<file path="config.mk">
export PLATFORM = asap7
export DESIGN_NAME = rv_dm_wb_bridge
export DESIGN_NICKNAME = d
export VERILOG_FILES = /design/src/rtl/rv_dm_wb_bridge_pkg.sv /design/src/rtl/rv_dm_wb_bridge.sv
export SDC_FILE = /design/constraint.sdc
export NUM_CORES = 1
export LEC_CHECK = 0
export ABC_CLOCK_PERIOD_IN_PS = 580
export BUFFER_PORTS_ARGS = -buffer_cell BUFx2_ASAP7_75t_R
export CAP_MARGIN = 20
export CORE_MARGIN = 2
export CORE_UTILIZATION = 30
export CORNER = BC
export DETAILED_ROUTE_END_ITERATION = 8
export GPL_ROUTABILITY_DRIVEN = 0
export GPL_TIMING_DRIVEN = 1
export PLACE_DENSITY = 0.57
export RECOVER_POWER = 25
export SYNTH_ARGS = -nofsm -noshare
export SYNTH_HDL_FRONTEND = slang
export SYNTH_SLANG_ARGS = --single-unit
export TNS_END_PERCENT = 20
</file>
<file path="constraint.sdc">
# times in ps, capacitances in fF
create_clock -name clk_i -period 580 [get_ports clk_i]
set_clock_uncertainty 5 [all_clocks]
set_input_delay 29 -clock clk_i [delete_from_list [all_inputs] [get_ports clk_i]]
set_output_delay 29 -clock clk_i [all_outputs]
set_load 5 [all_outputs]
</file>
<file path="src/rtl/rv_dm_wb_bridge_pkg.sv">
// Shared definitions for the uRV data-memory to Wishbone bridge:
// FSM encoding, default error read data and the latched request record.
package rv_defs;

  typedef enum logic {
    BRIDGE_IDLE = 1'b0,
    BRIDGE_BUS  = 1'b1
  } bridge_state_e;

  localparam logic [31:0] RV_BUS_ERR_DATA = 32'h0000_0000;

  // Everything driven onto the bus for one transaction, held for its duration.
  typedef struct packed {
    logic [31:0] adr;
    logic [31:0] dat;
    logic [3:0]  sel;
    logic        we;
  } wb_req_t;

  function automatic logic [31:0] word_addr(input logic [31:0] byte_addr);
    return byte_addr & 32'hFFFF_FFFC;
  endfunction

endpackage

</file>
<file path="src/rtl/rv_dm_wb_bridge.sv">
// Bridges single uRV data-memory loads/stores onto Wishbone B4 classic cycles,
// with a per-transaction timeout and a sticky error flag.
module rv_dm_wb_bridge
  import rv_defs::*;
#(
  parameter int unsigned g_timeout  = 255,
  parameter logic [31:0] g_err_data = RV_BUS_ERR_DATA
) (
  input  logic        clk_i,
  input  logic        rst_i,
  input  logic [31:0] dm_addr_i,
  input  logic [31:0] dm_data_s_i,
  input  logic [3:0]  dm_data_select_i,
  input  logic        dm_load_i,
  input  logic        dm_store_i,
  output logic        dm_ready_o,
  output logic [31:0] dm_data_l_o,
  output logic        dm_load_done_o,
  output logic        dm_store_done_o,
  output logic [31:0] wb_adr_o,
  output logic [31:0] wb_dat_o,
  output logic [3:0]  wb_sel_o,
  output logic        wb_we_o,
  output logic        wb_cyc_o,
  output logic        wb_stb_o,
  input  logic [31:0] wb_dat_i,
  input  logic        wb_ack_i,
  input  logic        wb_err_i,
  output logic        bus_err_o,
  input  logic        bus_err_clr_i
);

  localparam bit TIMEOUT_EN = (g_timeout != 0);
  localparam int CNT_W      = TIMEOUT_EN ? $clog2(g_timeout + 1) : 1;
  localparam logic [CNT_W-1:0] CNT_MAX  = TIMEOUT_EN ? CNT_W'(g_timeout) : '0;
  localparam logic [CNT_W-1:0] CNT_LAST = TIMEOUT_EN ? CNT_W'(g_timeout - 1) : '0;

  bridge_state_e state_q, state_d;
  wb_req_t       req_q, req_d;
  logic [CNT_W-1:0] cnt_q, cnt_d;
  logic [31:0]   data_l_q, data_l_d;
  logic          ld_done_q, ld_done_d;
  logic          st_done_q, st_done_d;
  logic          err_q, err_d;
  logic          err_set;
  logic          timeout;

  // NOTE: every variable gets a default before the case statement so no path
  // leaves it unassigned; that is what keeps this block free of latches.
  always_comb begin
    state_d   = state_q;
    req_d     = req_q;
    cnt_d     = cnt_q;
    data_l_d  = data_l_q;
    ld_done_d = 1'b0;
    st_done_d = 1'b0;
    err_set   = 1'b0;
    timeout   = 1'b0;

    case (state_q)
      BRIDGE_IDLE: begin
        if (dm_load_i || dm_store_i) begin
          state_d = BRIDGE_BUS;
          req_d   = '{adr: word_addr(dm_addr_i), dat: dm_data_s_i,
                      sel: dm_data_select_i, we: dm_store_i};
          cnt_d   = '0;
          // A store wins over a same-cycle load; the dropped load is an error.
          err_set = dm_load_i && dm_store_i;
        end
      end

      BRIDGE_BUS: begin
        if (TIMEOUT_EN && (cnt_q != CNT_MAX)) cnt_d = cnt_q + 1'b1;
        timeout = TIMEOUT_EN && (cnt_q == CNT_LAST);
        if (wb_ack_i || wb_err_i || timeout) begin
          state_d   = BRIDGE_IDLE;
          ld_done_d = !req_q.we;
          st_done_d = req_q.we;
          err_set   = !wb_ack_i;
          if (!req_q.we) data_l_d = wb_ack_i ? wb_dat_i : g_err_data;
        end
      end

      default: state_d = BRIDGE_IDLE;
    endcase

    err_d = err_set ? 1'b1 : (bus_err_clr_i ? 1'b0 : err_q);
  end

  // NOTE: state registers use non-blocking assignments so every flop samples
  // the values from before the edge, independent of block ordering.
  always_ff @(posedge clk_i or posedge rst_i) begin
    if (rst_i) begin
      state_q   <= BRIDGE_IDLE;
      req_q     <= '0;
      cnt_q     <= '0;
      data_l_q  <= '0;
      ld_done_q <= 1'b0;
      st_done_q <= 1'b0;
      err_q     <= 1'b0;
    end else begin
      state_q   <= state_d;
      req_q     <= req_d;
      cnt_q     <= cnt_d;
      data_l_q  <= data_l_d;
      ld_done_q <= ld_done_d;
      st_done_q <= st_done_d;
      err_q     <= err_d;
    end
  end

  assign dm_ready_o      = (state_q == BRIDGE_IDLE);
  assign wb_cyc_o        = (state_q == BRIDGE_BUS);
  assign wb_stb_o        = (state_q == BRIDGE_BUS);
  assign wb_adr_o        = req_q.adr;
  assign wb_dat_o        = req_q.dat;
  assign wb_sel_o        = req_q.sel;
  assign wb_we_o         = req_q.we;
  assign dm_data_l_o     = data_l_q;
  assign dm_load_done_o  = ld_done_q;
  assign dm_store_done_o = st_done_q;
  assign bus_err_o       = err_q;

endmodule

</file>
==> key figures, run 1 <==
Worst setup path
  • Worst Path Required: between 600 and 700 ps
  • CP Launch Type: flip-flop
  • Delay-heaviest family, CP: compound AO/OA/AOI/OAI gates
  • Critical path's largest stage delay: 87 ps
  • Worst EP arrival: between 300 and 400 ps
  • Worst setup startpoint: wb_cyc_o
  • Critical path type: reg -> reg
  • Critical R2R Launch: wb_cyc_o
  • CP Max Fanout: 70
  • Slowest CP cell: OA21x2
  • CP bufs+invs: 0
  • Crit-path cells: OA21x2 -> OA21x2
  • Critical path endpoint category: flip-flop
  • CP most frequent cell: OA21x2

Route
  • Final ANT Viol Nets: 0
  • DRC viols: 0
  • Iter 0 DRT Violations: 152
  • DRT Pass-1 Iters: 3
  • WL final: between 1.5 and 2 mm
  • Avg Vias per Cell: 5.72
  • Avg WL per Cell: about 2.0 µm
  • Vias: between 5000 and 6000

Timing
  • Slew Viols, Final: 22
  • Final setup fails: 0
  • Period minus WS final: between 200 and 300 ps
  • Slew HR: -0.783%
  • Hold Slack: between 5 and 6 ps
  • Fmax: between 3 and 4 GHz
  • RSZ-0062 raised after global routing: false
  • Final hold violations: 0
  • TNS Setup: 0 ps
  • Slew at the pin with the worst max-slew slack: ~320 ps
  • Final worst-path cycle share: between 40 and 50%

Global routing
  • Total GRT Usage: approximately 6.4%
  • M4 usage: 3.39%
  • First-pass GRT wire length: just over 3 mm
  • Largest net degree at the start of global routing: 71
  • Vias in the first global route: 5406
  • GRT overflow: 0
  • Busiest grt layer: M2
  • GR Util M3: 11.2%
  • M2 Resource Use GR: 14.6%

Hold path
  • Hold Path Class: in -> reg
  • Min-delay src: dm_load_i

Clocking
  • CTS tree: built
  • Worst-Skew Late Latency: ~51 ps
  • PostCTS Resize Cnt: 0
  • Num Clock Sinks: about 110
  • Clock buffer depth: 2
  • CTS root buf: BUFx4
  • H-tree lvl count: 3
  • Clock slew at reported path FFs: between 20 and 25 ps
  • Inserted Clock Buffers: 9

Power
  • Leakage Power: between 40 and 50 nW
  • Total Power: 1.09 mW
  • Power Dens Cells: between 10000 and 15000 nW/µm²
  • VDD IR-drop max: between 2000 and 3000 µV

Floorplanning
  • Vert. Die Dim: between 15 and 20 µm
  • Initial Util: between 30% and 40%
  • Die width: 19.3 µm
  • Die ar.: 371 µm²
  • Core Box Area: 225 µm²
  • Core Rows: 55
  • # IOs: about 210

Run status
  • Failing checks: max-capacitance violations, max-slew violations
  • Status: finished with violations

Synthesis
  • Post-synthesis simple-gate area fraction: a little under an eighth
  • Largest family of logic cells by synthesized area: compound AO/OA/AOI/OAI gates
  • Compound-Gate Fraction of Synth Area: 18.0%
  • Post-synth top cells: DFFASRHQNx1 (111), INVx1 (111), OA21x2 (67), OR2x2 (67), AO32x1 (35)
  • YS warnings: 1
  • Adder-cell share of the synthesized area: 0%
  • XOR/XNOR share of the synthesized area: 0%
  • Mapped cell area: 69.8 µm²
  • Seq cells post-synth: about 110
  • Seq/Total Area, Yosys: between 60 and 70%
  • Top cells by area, synth: DFFASRHQNx1 (60%), OA21x2 (9.8%), OR2x2 (8.4%)
  • Main synth FF type: DFFASRHQNx1
  • Netlist cell types: 23
  • Syn_area_per_cell: approximately 0.15 µm²
  • Syn Inst Count: 459
  • Asr flop ratio synth: 100%
  • Largest area contributor in the netlist: DFFASRHQNx1
  • Synth top area share: ~60%

Layout
  • Diodes inserted: 0
  • Area Growth Syn to Fin: 47.5%
  • Nets: roughly 1000
  • Share of layout cells above drive strength 1: 55.3%

Placement
  • Port Buffers: around 210
  • DP HPWL: approximately 1.4 mm

Flow run
  • Max-Cap Viols: 1
[layer usage]
metal | up-vias | wire, µm | part of all wire (%)
M1 | 2209 | - | -
M5 | 0 | 124 | 6.3
M2 | 3096 | 786 | 40
M7 | - | 0 | 0
M3 | 372 | 839 | 42
M4 | 114 | 228 | 12
M6 | 0 | 0 | 0
[where the power goes]
part | internal, mW | switching, mW | leakage, nW | total, mW
logic | 0.210 | 0.309 | 33.0 | 0.519
clock network | 0.0489 | 0.105 | 1.23 | 0.153
registers | 0.387 | 0.0349 | 13.0 | 0.421
total | 0.646 | 0.448 | 47.2 | 1.09
[state kept, by name (all words and copies together), names as in the netlist]
signal / cells
bus_err_o: 1
cnt_q: 8
dm_data_l_o: 32
dm_load_done_o: 1
dm_store_done_o: 1
wb_adr_o: 30
wb_cyc_o: 1
wb_dat_o: 32
wb_sel_o: 4
wb_we_o: 1
[what timing repair did]
item | 4_1_cts | 5_1_grt
hold buffers | 135 | 0
hold endpoints to repair | 101 | 0
setup buffers | 0 | 0
[cells by family (layout without fill, tap and decap cells)]
kind of cell	after synthesis	after routing
buffers and inverters	141	473
AO/OA/AOI/OAI	116	116
flip-flops	111	111
AND/OR/NAND/NOR	89	89
other	2	113
[worst min-delay path: cells and delay by family]
kind,cells,cell delay (ps)
buffers and inverters,2,26
AO/OA/AOI/OAI,2,20
[cells in the final DEF (no fill, tap or decap), types with 4 or more instances in the layout]
master / instances
TIEHIx1: 111
BUFx4: 9
OAI21x1: 5
AO21x1: 4
OR4x1: 4
INVx1: 111
OR2x2: 67
AND3x1: 4
AO32x1: 35
OA21x2: 67
DFFASRHQNx1: 111
NOR2x1: 6
BUFx2: 346
[worst paths after layout]
path,endpoint,cells past startpoint,slack (ps)
max in group asynchronous,wb_we_o,3,326
worst min-delay path,wb_we_o,4,5
worst min register to register,cnt_q[7],1,37
worst max-delay path,wb_sel_o[0],2,313
min in group asynchronous,dm_data_l_o[0],2,49
worst max register to register,wb_sel_o[0],2,313
[area by class of cell]
| cell class | instances | area [µm²] |
|---|---|---|
| clock buffers | 10 | 0.991 |
| inverters | 111 | 4.86 |
| fillers | 1157 | 122 |
| multi-input cells | 205 | 20.4 |
| flip-flops and latches | 111 | 42.1 |
| clock inverters | 6 | 1.25 |
| repair buffers | 346 | 25.2 |
| well taps | 110 | 3.21 |
| tie cells | 113 | 4.94 |
[stage by stage]
stage | area (µm²) | worst slack [ps] | util [%] | instances
after detailed placement | 90.9 | 319 | 40.3 | 861
after global placement | 90.9 | 319 | 40.3 | 861
final | 103 | 313 | 45.7 | 1012
after floorplan | 74.7 | 341 | - | 570
after CTS | 103 | 316 | 45.7 | 1012
after global routing | 103 | 300 | 45.7 | 1012
Power figures use the tool's default switching activity.
==> run 2: changes to the inputs <==
--- a/config.mk
+++ b/config.mk
@@ -5,7 +5,7 @@
 export SDC_FILE = /design/constraint.sdc
 export NUM_CORES = 1
 export LEC_CHECK = 0
-export ABC_CLOCK_PERIOD_IN_PS = 580
+export ABC_CLOCK_PERIOD_IN_PS = 220
 export BUFFER_PORTS_ARGS = -buffer_cell BUFx2_ASAP7_75t_R
 export CAP_MARGIN = 20
 export CORE_MARGIN = 2
@@ -14,7 +14,7 @@
 export DETAILED_ROUTE_END_ITERATION = 8
 export GPL_ROUTABILITY_DRIVEN = 0
 export GPL_TIMING_DRIVEN = 1
-export PLACE_DENSITY = 0.57
+export PLACE_DENSITY = 0.59
 export RECOVER_POWER = 25
 export SYNTH_ARGS = -nofsm -noshare
 export SYNTH_HDL_FRONTEND = slang
==> constraint.sdc (replaced) <==
# times in ps, capacitances in fF
create_clock -name clk_i -period 220 [get_ports clk_i]
set_clock_uncertainty 5 [all_clocks]
set_input_delay 11 -clock clk_i [delete_from_list [all_inputs] [get_ports clk_i]]
set_output_delay 11 -clock clk_i [all_outputs]
set_load 5 [all_outputs]
==> run 2 against run 1 <==
Against the previous run:
- first-iteration DRC count is 32% lower
- clock-buffer cell count is 1 higher
- total power grew to 2.8 times the previous value
- via count is 18% higher
- sequential power grew to 2.6 times the previous value
- setup slack worse by 300 ps
- combinational power grew to 2.9 times the previous value
- the flow now finishes without violations
- non-clock buffer count is 198 higher
- largest power group unchanged
- maximum frequency is 28% higher
==> key figures, run 2 (synthesis gave the netlist of run 1 again) <==
Run status
  • Status: finished, final reports clean

Timing
  • TNS Setup: 0 ps (unchanged)
  • Hold Slack: 1.77 ps (-3.69 ps)
  • Slew HR: 54.9% (+56 points)
  • Slew Viols, Final: 0 (-100%)
  • Final hold violations: 0 (unchanged)
  • Fmax: 4.80 GHz (+28%)
  • Final worst-path cycle share: 94.7% (+49 points)
  • Period minus WS final: 208 ps (-59.1 ps)
  • Slew at the pin with the worst max-slew slack: 144 ps (-178 ps)
  • RSZ-0062 raised after global routing: false
  • Final setup fails: 0 (unchanged)

Layout
  • Nets: 1203 (+20%)
  • Share of layout cells above drive strength 1: 63.4% (+8.1 points)
  • Most frequent cells in the layout: BUFx2 (534), INVx1 (111), DFFASRHQNx1 (111), TIEHIx1 (111)
  • Area Growth Syn to Fin: 68.9%
  • Diodes inserted: 0 (unchanged)
  • Finished Cell Area: 118 µm² (+15%)
  • Commonest non-fill, non-tap cell in the layout: BUFx2
  • Fillers: 1114 (-3.7%)

Floorplanning
  • Core Rows: 55 (unchanged)
  • Core Box Area: 225 µm² (unchanged)
  • Vert. Die Dim: 19.3 µm (unchanged)
  • Initial Util: 31.0% (unchanged)
  • Die width: 19.3 µm (unchanged)
  • Die ar.: 371 µm² (unchanged)
  • # IOs: 214 (unchanged)

Power
  • VDD IR-drop max: 7630 µV (+190%)
  • Sequential power share: 36.1% (-2.4 points)
  • Comb power frac: 48.9% (+1.4 points)
  • Leakage Power: 58.5 nW (+24%)
  • P_sw: 1.22 mW (+170%)
  • Clock network fraction of design power: 15.0% (+1.0 points)
  • Switching Share: 39.9% (-1.1 points)
  • Int Pwr: 1.84 mW (+180%)
  • Total Power: 3.06 mW (+180%)
  • Power Dens Cells: 26000 nW/µm² (+140%)

Worst setup path
  • Worst setup startpoint: cnt_q[4]
  • Reg2reg setup slack: 12 ps (-301 ps)
  • Critical path endpoint category: flip-flop
  • Worst EP arrival: 250 ps (-51 ps)
  • CP Max Fanout: 17 (-76%)
  • Worst Path Required: 261 ps (-351 ps)
  • CP Launch Type: flip-flop
  • Critical path type: reg -> reg
  • Critical R2R Launch: cnt_q[4]

Route
  • Wire length on M2: 757 µm (-3.7%)
  • Avg Vias per Cell: 5.65 (-1.3%)
  • WL final: 2.21 mm (+12%)
  • M4 Wirelength: 291 µm (+28%)
  • DRT Pass-1 Iters: 3 (unchanged)
  • M3 WL post-DR: 1.01 mm (+21%)
  • Iter 0 DRT Violations: 104 (-32%)
  • Vias: 6837 (+18%)
  • Final ANT Viol Nets: 0 (unchanged)
  • Avg WL per Cell: 1.82 µm (-6.7%)
  • DRC viols: 0 (unchanged)

Clocking
  • H-tree lvl count: 3 (unchanged)
  • Worst-Skew Late Latency: 51 ps (about the same)
  • CTS root buf: BUFx4
  • Num Clock Sinks: 111 (unchanged)
  • Clock slew at reported path FFs: 25 ps (about the same)
  • CTS tree: built
  • Clock buffer depth: 2 (unchanged)
  • Inserted Clock Buffers: 9 (unchanged)
  • Setup Buffers After CTS: 0 (unchanged)

Global routing
  • GRT overflow: 0 (unchanged)
  • Total GRT Usage: 6.43% (+0.052 points)
  • First-pass GRT wire length: 3.02 mm (about the same)
  • Largest net degree at the start of global routing: 45 (-37%)
  • Vias in the first global route: 5590 (+3.4%)

Placement
  • DP HPWL: 1.41 mm (+3.7%)
  • Cell area after placement: 92.2 µm² (+1.4%)
  • Port Buffers: 209 (unchanged)

Hold path
  • Min-delay src: dm_data_s_i[27]
  • Hold Path Class: in -> reg

Flow run
  • Max-Cap Viols: 0 (-1)
run 2: what timing repair did:
item | 4_1_cts | 5_1_grt
gates cloned | 0 | 1
setup endpoints to repair | 2 | 32
hold endpoints to repair | 124 | 70
hold buffers | 178 | 144
resized for setup | 0 | 1
pin swaps | 1 | 1
run 2: worst max-delay path, cell delays in order (launching register included):
cell         delay, ps
DFFASRHQNx1         56
OR4x1               33
OR5x1               42
AO21x2              35
AO32x1              30
run 2: power groups by stage:
stage / registers (mW) / clock network [mW] / logic, mW
after floorplan: 1.12 / 0 / 0.958
after global placement: 1.12 / 0 / 1.33
after detailed placement: 1.13 / 0 / 1.33
after CTS: 1.10 / 0.471 / 1.43
after global routing: 1.12 / 0.491 / 1.56
final: 1.11 / 0.459 / 1.50
run 2: per-layer routing:
layer / share of wire (%) / track usage (%) / vias up
M7: 0 / 0 / -
M6: 0 / 0 / 0
M5: 6.6 / 3.19 / 0
M4: 13 / 4.22 / 126
M3: 46 / 11.3 / 472
M2: 34 / 13.3 / 3630
M1: - / - / 2609
run 2: worst paths after layout:
kind / end / depth (start not counted)
worst max-delay path: dm_data_l_o[6] / 4
worst min-delay path: wb_dat_o[27] / 5
worst max register to register: dm_data_l_o[6] / 4
worst min register to register: cnt_q[5] / 1
max in group asynchronous: dm_data_l_o[27] / 6
min in group asynchronous: wb_dat_o[21] / 6
run 2: final cells by class:
class | count | area (µm²) | area share [%]
multi-input cells | 206 | 20.5 | 17.4
tie cells | 113 | 4.94 | 4.19
inverters | 111 | 4.86 | 4.12
flip-flops and latches | 111 | 42.1 | 35.7
well taps | 110 | 3.21 | 2.72
repair buffers | 544 | 40.0 | 33.9
clock inverters | 5 | 0.962 | 0.816
clock buffers | 11 | 1.39 | 1.17
run 2: through the flow:
| stage | worst slack, ps | util (%) | std cells |
|---|---|---|---|
| floorplan | 16.2 | - | 570 |
| global placement | 5.18 | 40.9 | 872 |
| detailed placement | 3.46 | 40.9 | 872 |
| CTS | -0.209 | 47.7 | 1066 |
| global route | 5.12 | 52.3 | 1211 |
| finish | 11.7 | 52.3 | 1211 |
==> run 3: changes to the inputs <==
--- a/config.mk
+++ b/config.mk
@@ -8,13 +8,13 @@
 export ABC_CLOCK_PERIOD_IN_PS = 220
 export BUFFER_PORTS_ARGS = -buffer_cell BUFx2_ASAP7_75t_R
 export CAP_MARGIN = 20
-export CORE_MARGIN = 2
-export CORE_UTILIZATION = 30
+export CORE_MARGIN = 1
+export CORE_UTILIZATION = 45
 export CORNER = BC
 export DETAILED_ROUTE_END_ITERATION = 8
 export GPL_ROUTABILITY_DRIVEN = 0
 export GPL_TIMING_DRIVEN = 1
-export PLACE_DENSITY = 0.59
+export PLACE_DENSITY = 0.81
 export RECOVER_POWER = 25
 export SYNTH_ARGS = -nofsm -noshare
 export SYNTH_HDL_FRONTEND = slang
==> run 3 against run 2 <==
Against the previous run:
- sequential share of layout area grew 1.9 points
- core utilization grew 22 points
- die area shrank 44%
- critical path depth grew 1
- largest power group unchanged
==> key figures, run 3 (synthesis gave the netlist of run 1 again) <==
Global routing
  • Vias in the first global route: 6256 (+12%)
  • GRT overflow: 0 (unchanged)
  • First-pass GRT wire length: 2.96 mm (-2.1%)
  • Largest net degree at the start of global routing: 71 (+58%)
  • Total GRT Usage: 10.8% (+4.4 points)

Floorplanning
  • Die ar.: 209 µm² (-44%)
  • Core Box Area: 151 µm² (-33%)
  • Vert. Die Dim: 14.5 µm (-25%)
  • Core Rows: 45 (-18%)
  • Die width: 14.5 µm (-25%)
  • Initial Util: 46.3% (+15 points)
  • # IOs: 214 (unchanged)

Placement
  • Cell area after placement: 91.5 µm² (-0.73%)
  • DP HPWL: 1.17 mm (-17%)
  • Port Buffers: 209 (unchanged)
  • Inst Count DP: 851 (-2.4%)

Power
  • VDD IR-drop max: 7470 µV (-2.1%)
  • Sequential power share: 36.4% (+0.3 points)
  • Switching Share: 39.0% (-0.85 points)
  • Comb power frac: 47.7% (-1.2 points)
  • Total Power: 3.05 mW (-0.37%)
  • Int Pwr: 1.86 mW (+1.0%)
  • Clock network fraction of design power: 15.9% (+0.9 points)
  • Power Dens Cells: 27200 nW/µm² (+5.0%)
  • Leakage Power: 54.2 nW (-7.3%)
  • P_sw: 1.19 mW (-2.5%)

Route
  • Vias: 6734 (-1.5%)
  • Iter 0 DRT Violations: 171 (+64%)
  • WL final: 2.05 mm (-7.0%)
  • Avg Vias per Cell: 6.02 (+6.6%)
  • Final ANT Viol Nets: 0 (unchanged)
  • DRT Pass-1 Iters: 4 (+1)
  • DRC viols: 0 (unchanged)
  • Avg WL per Cell: 1.83 µm (+0.62%)

Worst setup path
  • CP bufs+invs: 1 (+1)
  • Crit-path cells: OR4x1 -> OR5x1 -> AO21x2 -> AO32x1 -> BUFx2
  • Worst EP arrival: 262 ps (+12 ps)
  • CP Max Fanout: 33 (+16)
  • Critical path endpoint category: flip-flop
  • Worst setup startpoint: cnt_q[5]
  • Critical path's largest stage delay: 50 ps (-6 ps)
  • Worst Path Required: 263 ps (+2 ps)
  • CP Launch Type: flip-flop
  • Critical R2R Launch: cnt_q[5]
  • Critical path type: reg -> reg
  • Slowest CP cell: DFFASRHQNx1
  • Delay-heaviest family, CP: compound AO/OA/AOI/OAI gates

Timing
  • RSZ-0062 raised after global routing: true
  • Final worst-path cycle share: 99.4% (+4.7 points)
  • Final hold violations: 0 (unchanged)
  • Slew at the pin with the worst max-slew slack: 206 ps (+62.1 ps)
  • Final setup fails: 0 (unchanged)
  • Slew Viols, Final: 0 (unchanged)
  • TNS Setup: 0 ps (unchanged)
  • Slew HR: 35.5% (-19 points)
  • Fmax: 4.57 GHz (-4.7%)
  • Period minus WS final: 219 ps (+10.3 ps)

Clocking
  • Worst-Skew Late Latency: 49 ps (-2 ps)
  • Clock slew at reported path FFs: 22 ps (-2 ps)
  • CTS root buf: BUFx4
  • H-tree lvl count: 3 (unchanged)
  • CTS tree: built
  • Inserted Clock Buffers: 9 (unchanged)
  • Clock buffer depth: 2 (unchanged)
  • PostCTS Resize Cnt: 0 (unchanged)
  • Num Clock Sinks: 111 (unchanged)

Layout
  • Diodes inserted: 0 (unchanged)
  • Area Growth Syn to Fin: 60.2%
  • Fillers: 589 (-47%)
  • Final Non-Filler Cells: 1119 (-7.6%)
  • Finished Cell Area: 112 µm² (-5.1%)
  • Layout Utilization: 74.2% (+22 points)
  • Commonest non-fill, non-tap cell in the layout: BUFx2
  • Nets: 1131 (-6.0%)
  • Share of layout cells above drive strength 1: 60.8% (-2.6 points)
  • Most frequent cells in the layout: BUFx2 (462), INVx1 (111), DFFASRHQNx1 (111), TIEHIx1 (111)

Flow run
  • Max-Cap Viols: 0 (unchanged)

Hold path
  • Min-delay src: dm_load_i
  • Hold Path Class: in -> reg

Run status
  • Status: finished, final reports clean
[run 3: area by class of cell]
class | instances | area [µm²] | share of cell area [%]
clock inverters | 2 | 0.204 | 0.182
multi-input cells | 205 | 20.4 | 18.2
inverters | 111 | 4.86 | 4.34
well taps | 90 | 2.62 | 2.35
flip-flops and latches | 111 | 42.1 | 37.6
clock buffers | 14 | 1.97 | 1.76
tie cells | 113 | 4.94 | 4.42
repair buffers | 473 | 34.8 | 31.1
[run 3: worst reg2reg max path: cells and delay by family (launching register included)]
family,cells,stage delay (ps)
and+or+nand+nor,2,69
DFF,1,50
buffers and inverters,1,14
AOI/OAI and AO/OA,2,80
[run 3: worst paths after layout]
| kind | to | slack [ps] | depth (start not counted) |
|---|---|---|---|
| worst min register to register | dm_data_l_o[5] | 42 | 2 |
| worst max register to register | dm_data_l_o[20] | 1 | 5 |
| min in group asynchronous | dm_load_done_o | 49 | 7 |
| worst max-delay path | dm_data_l_o[20] | 1 | 5 |
| worst min-delay path | cnt_q[4] | 2 | 4 |
| max in group asynchronous | cnt_q[5] | 115 | 6 |
[run 3: per-layer routing]
metal / routed length (µm) / global-route usage (%) / up-vias / share of wire (%)
M6: 0 / 0 / 0 / 0
M4: 257 / 3.47 / 152 / 13
M1: - / - / 2463 / -
M5: 142 / 5.01 / 2 / 6.9
M3: 1070 / 22.6 / 633 / 52
M2: 581 / 22.1 / 3484 / 28
M7: 0 / 0 / - / 0
[run 3: per-stage QoR]
step                hold WS [ps]  setup WS, ps
detailed placement          22.7          14.4
global placement            22.5          17.6
floorplan                   8.30          16.2
CTS                        -22.0          3.31
finish                      2.11          1.36
global route              -0.634         -4.80
[run 3: what timing repair did]
item / CTS / global route
hold buffers: 174 / 77
endpoints found under the setup margin: 0 / 27
setup buffers: 0 / 1
hold endpoints to repair: 214 / 55
[run 3: power by group through the flow]
stage | registers, mW | logic, mW | clock network [mW]
2_1_floorplan | 1.12 | 0.958 | 0
3_3_place_gp | 1.12 | 1.30 | 0
3_5_place_dp | 1.13 | 1.31 | 0
4_1_cts | 1.10 | 1.39 | 0.490
5_1_grt | 1.12 | 1.50 | 0.511
6_report | 1.11 | 1.45 | 0.485
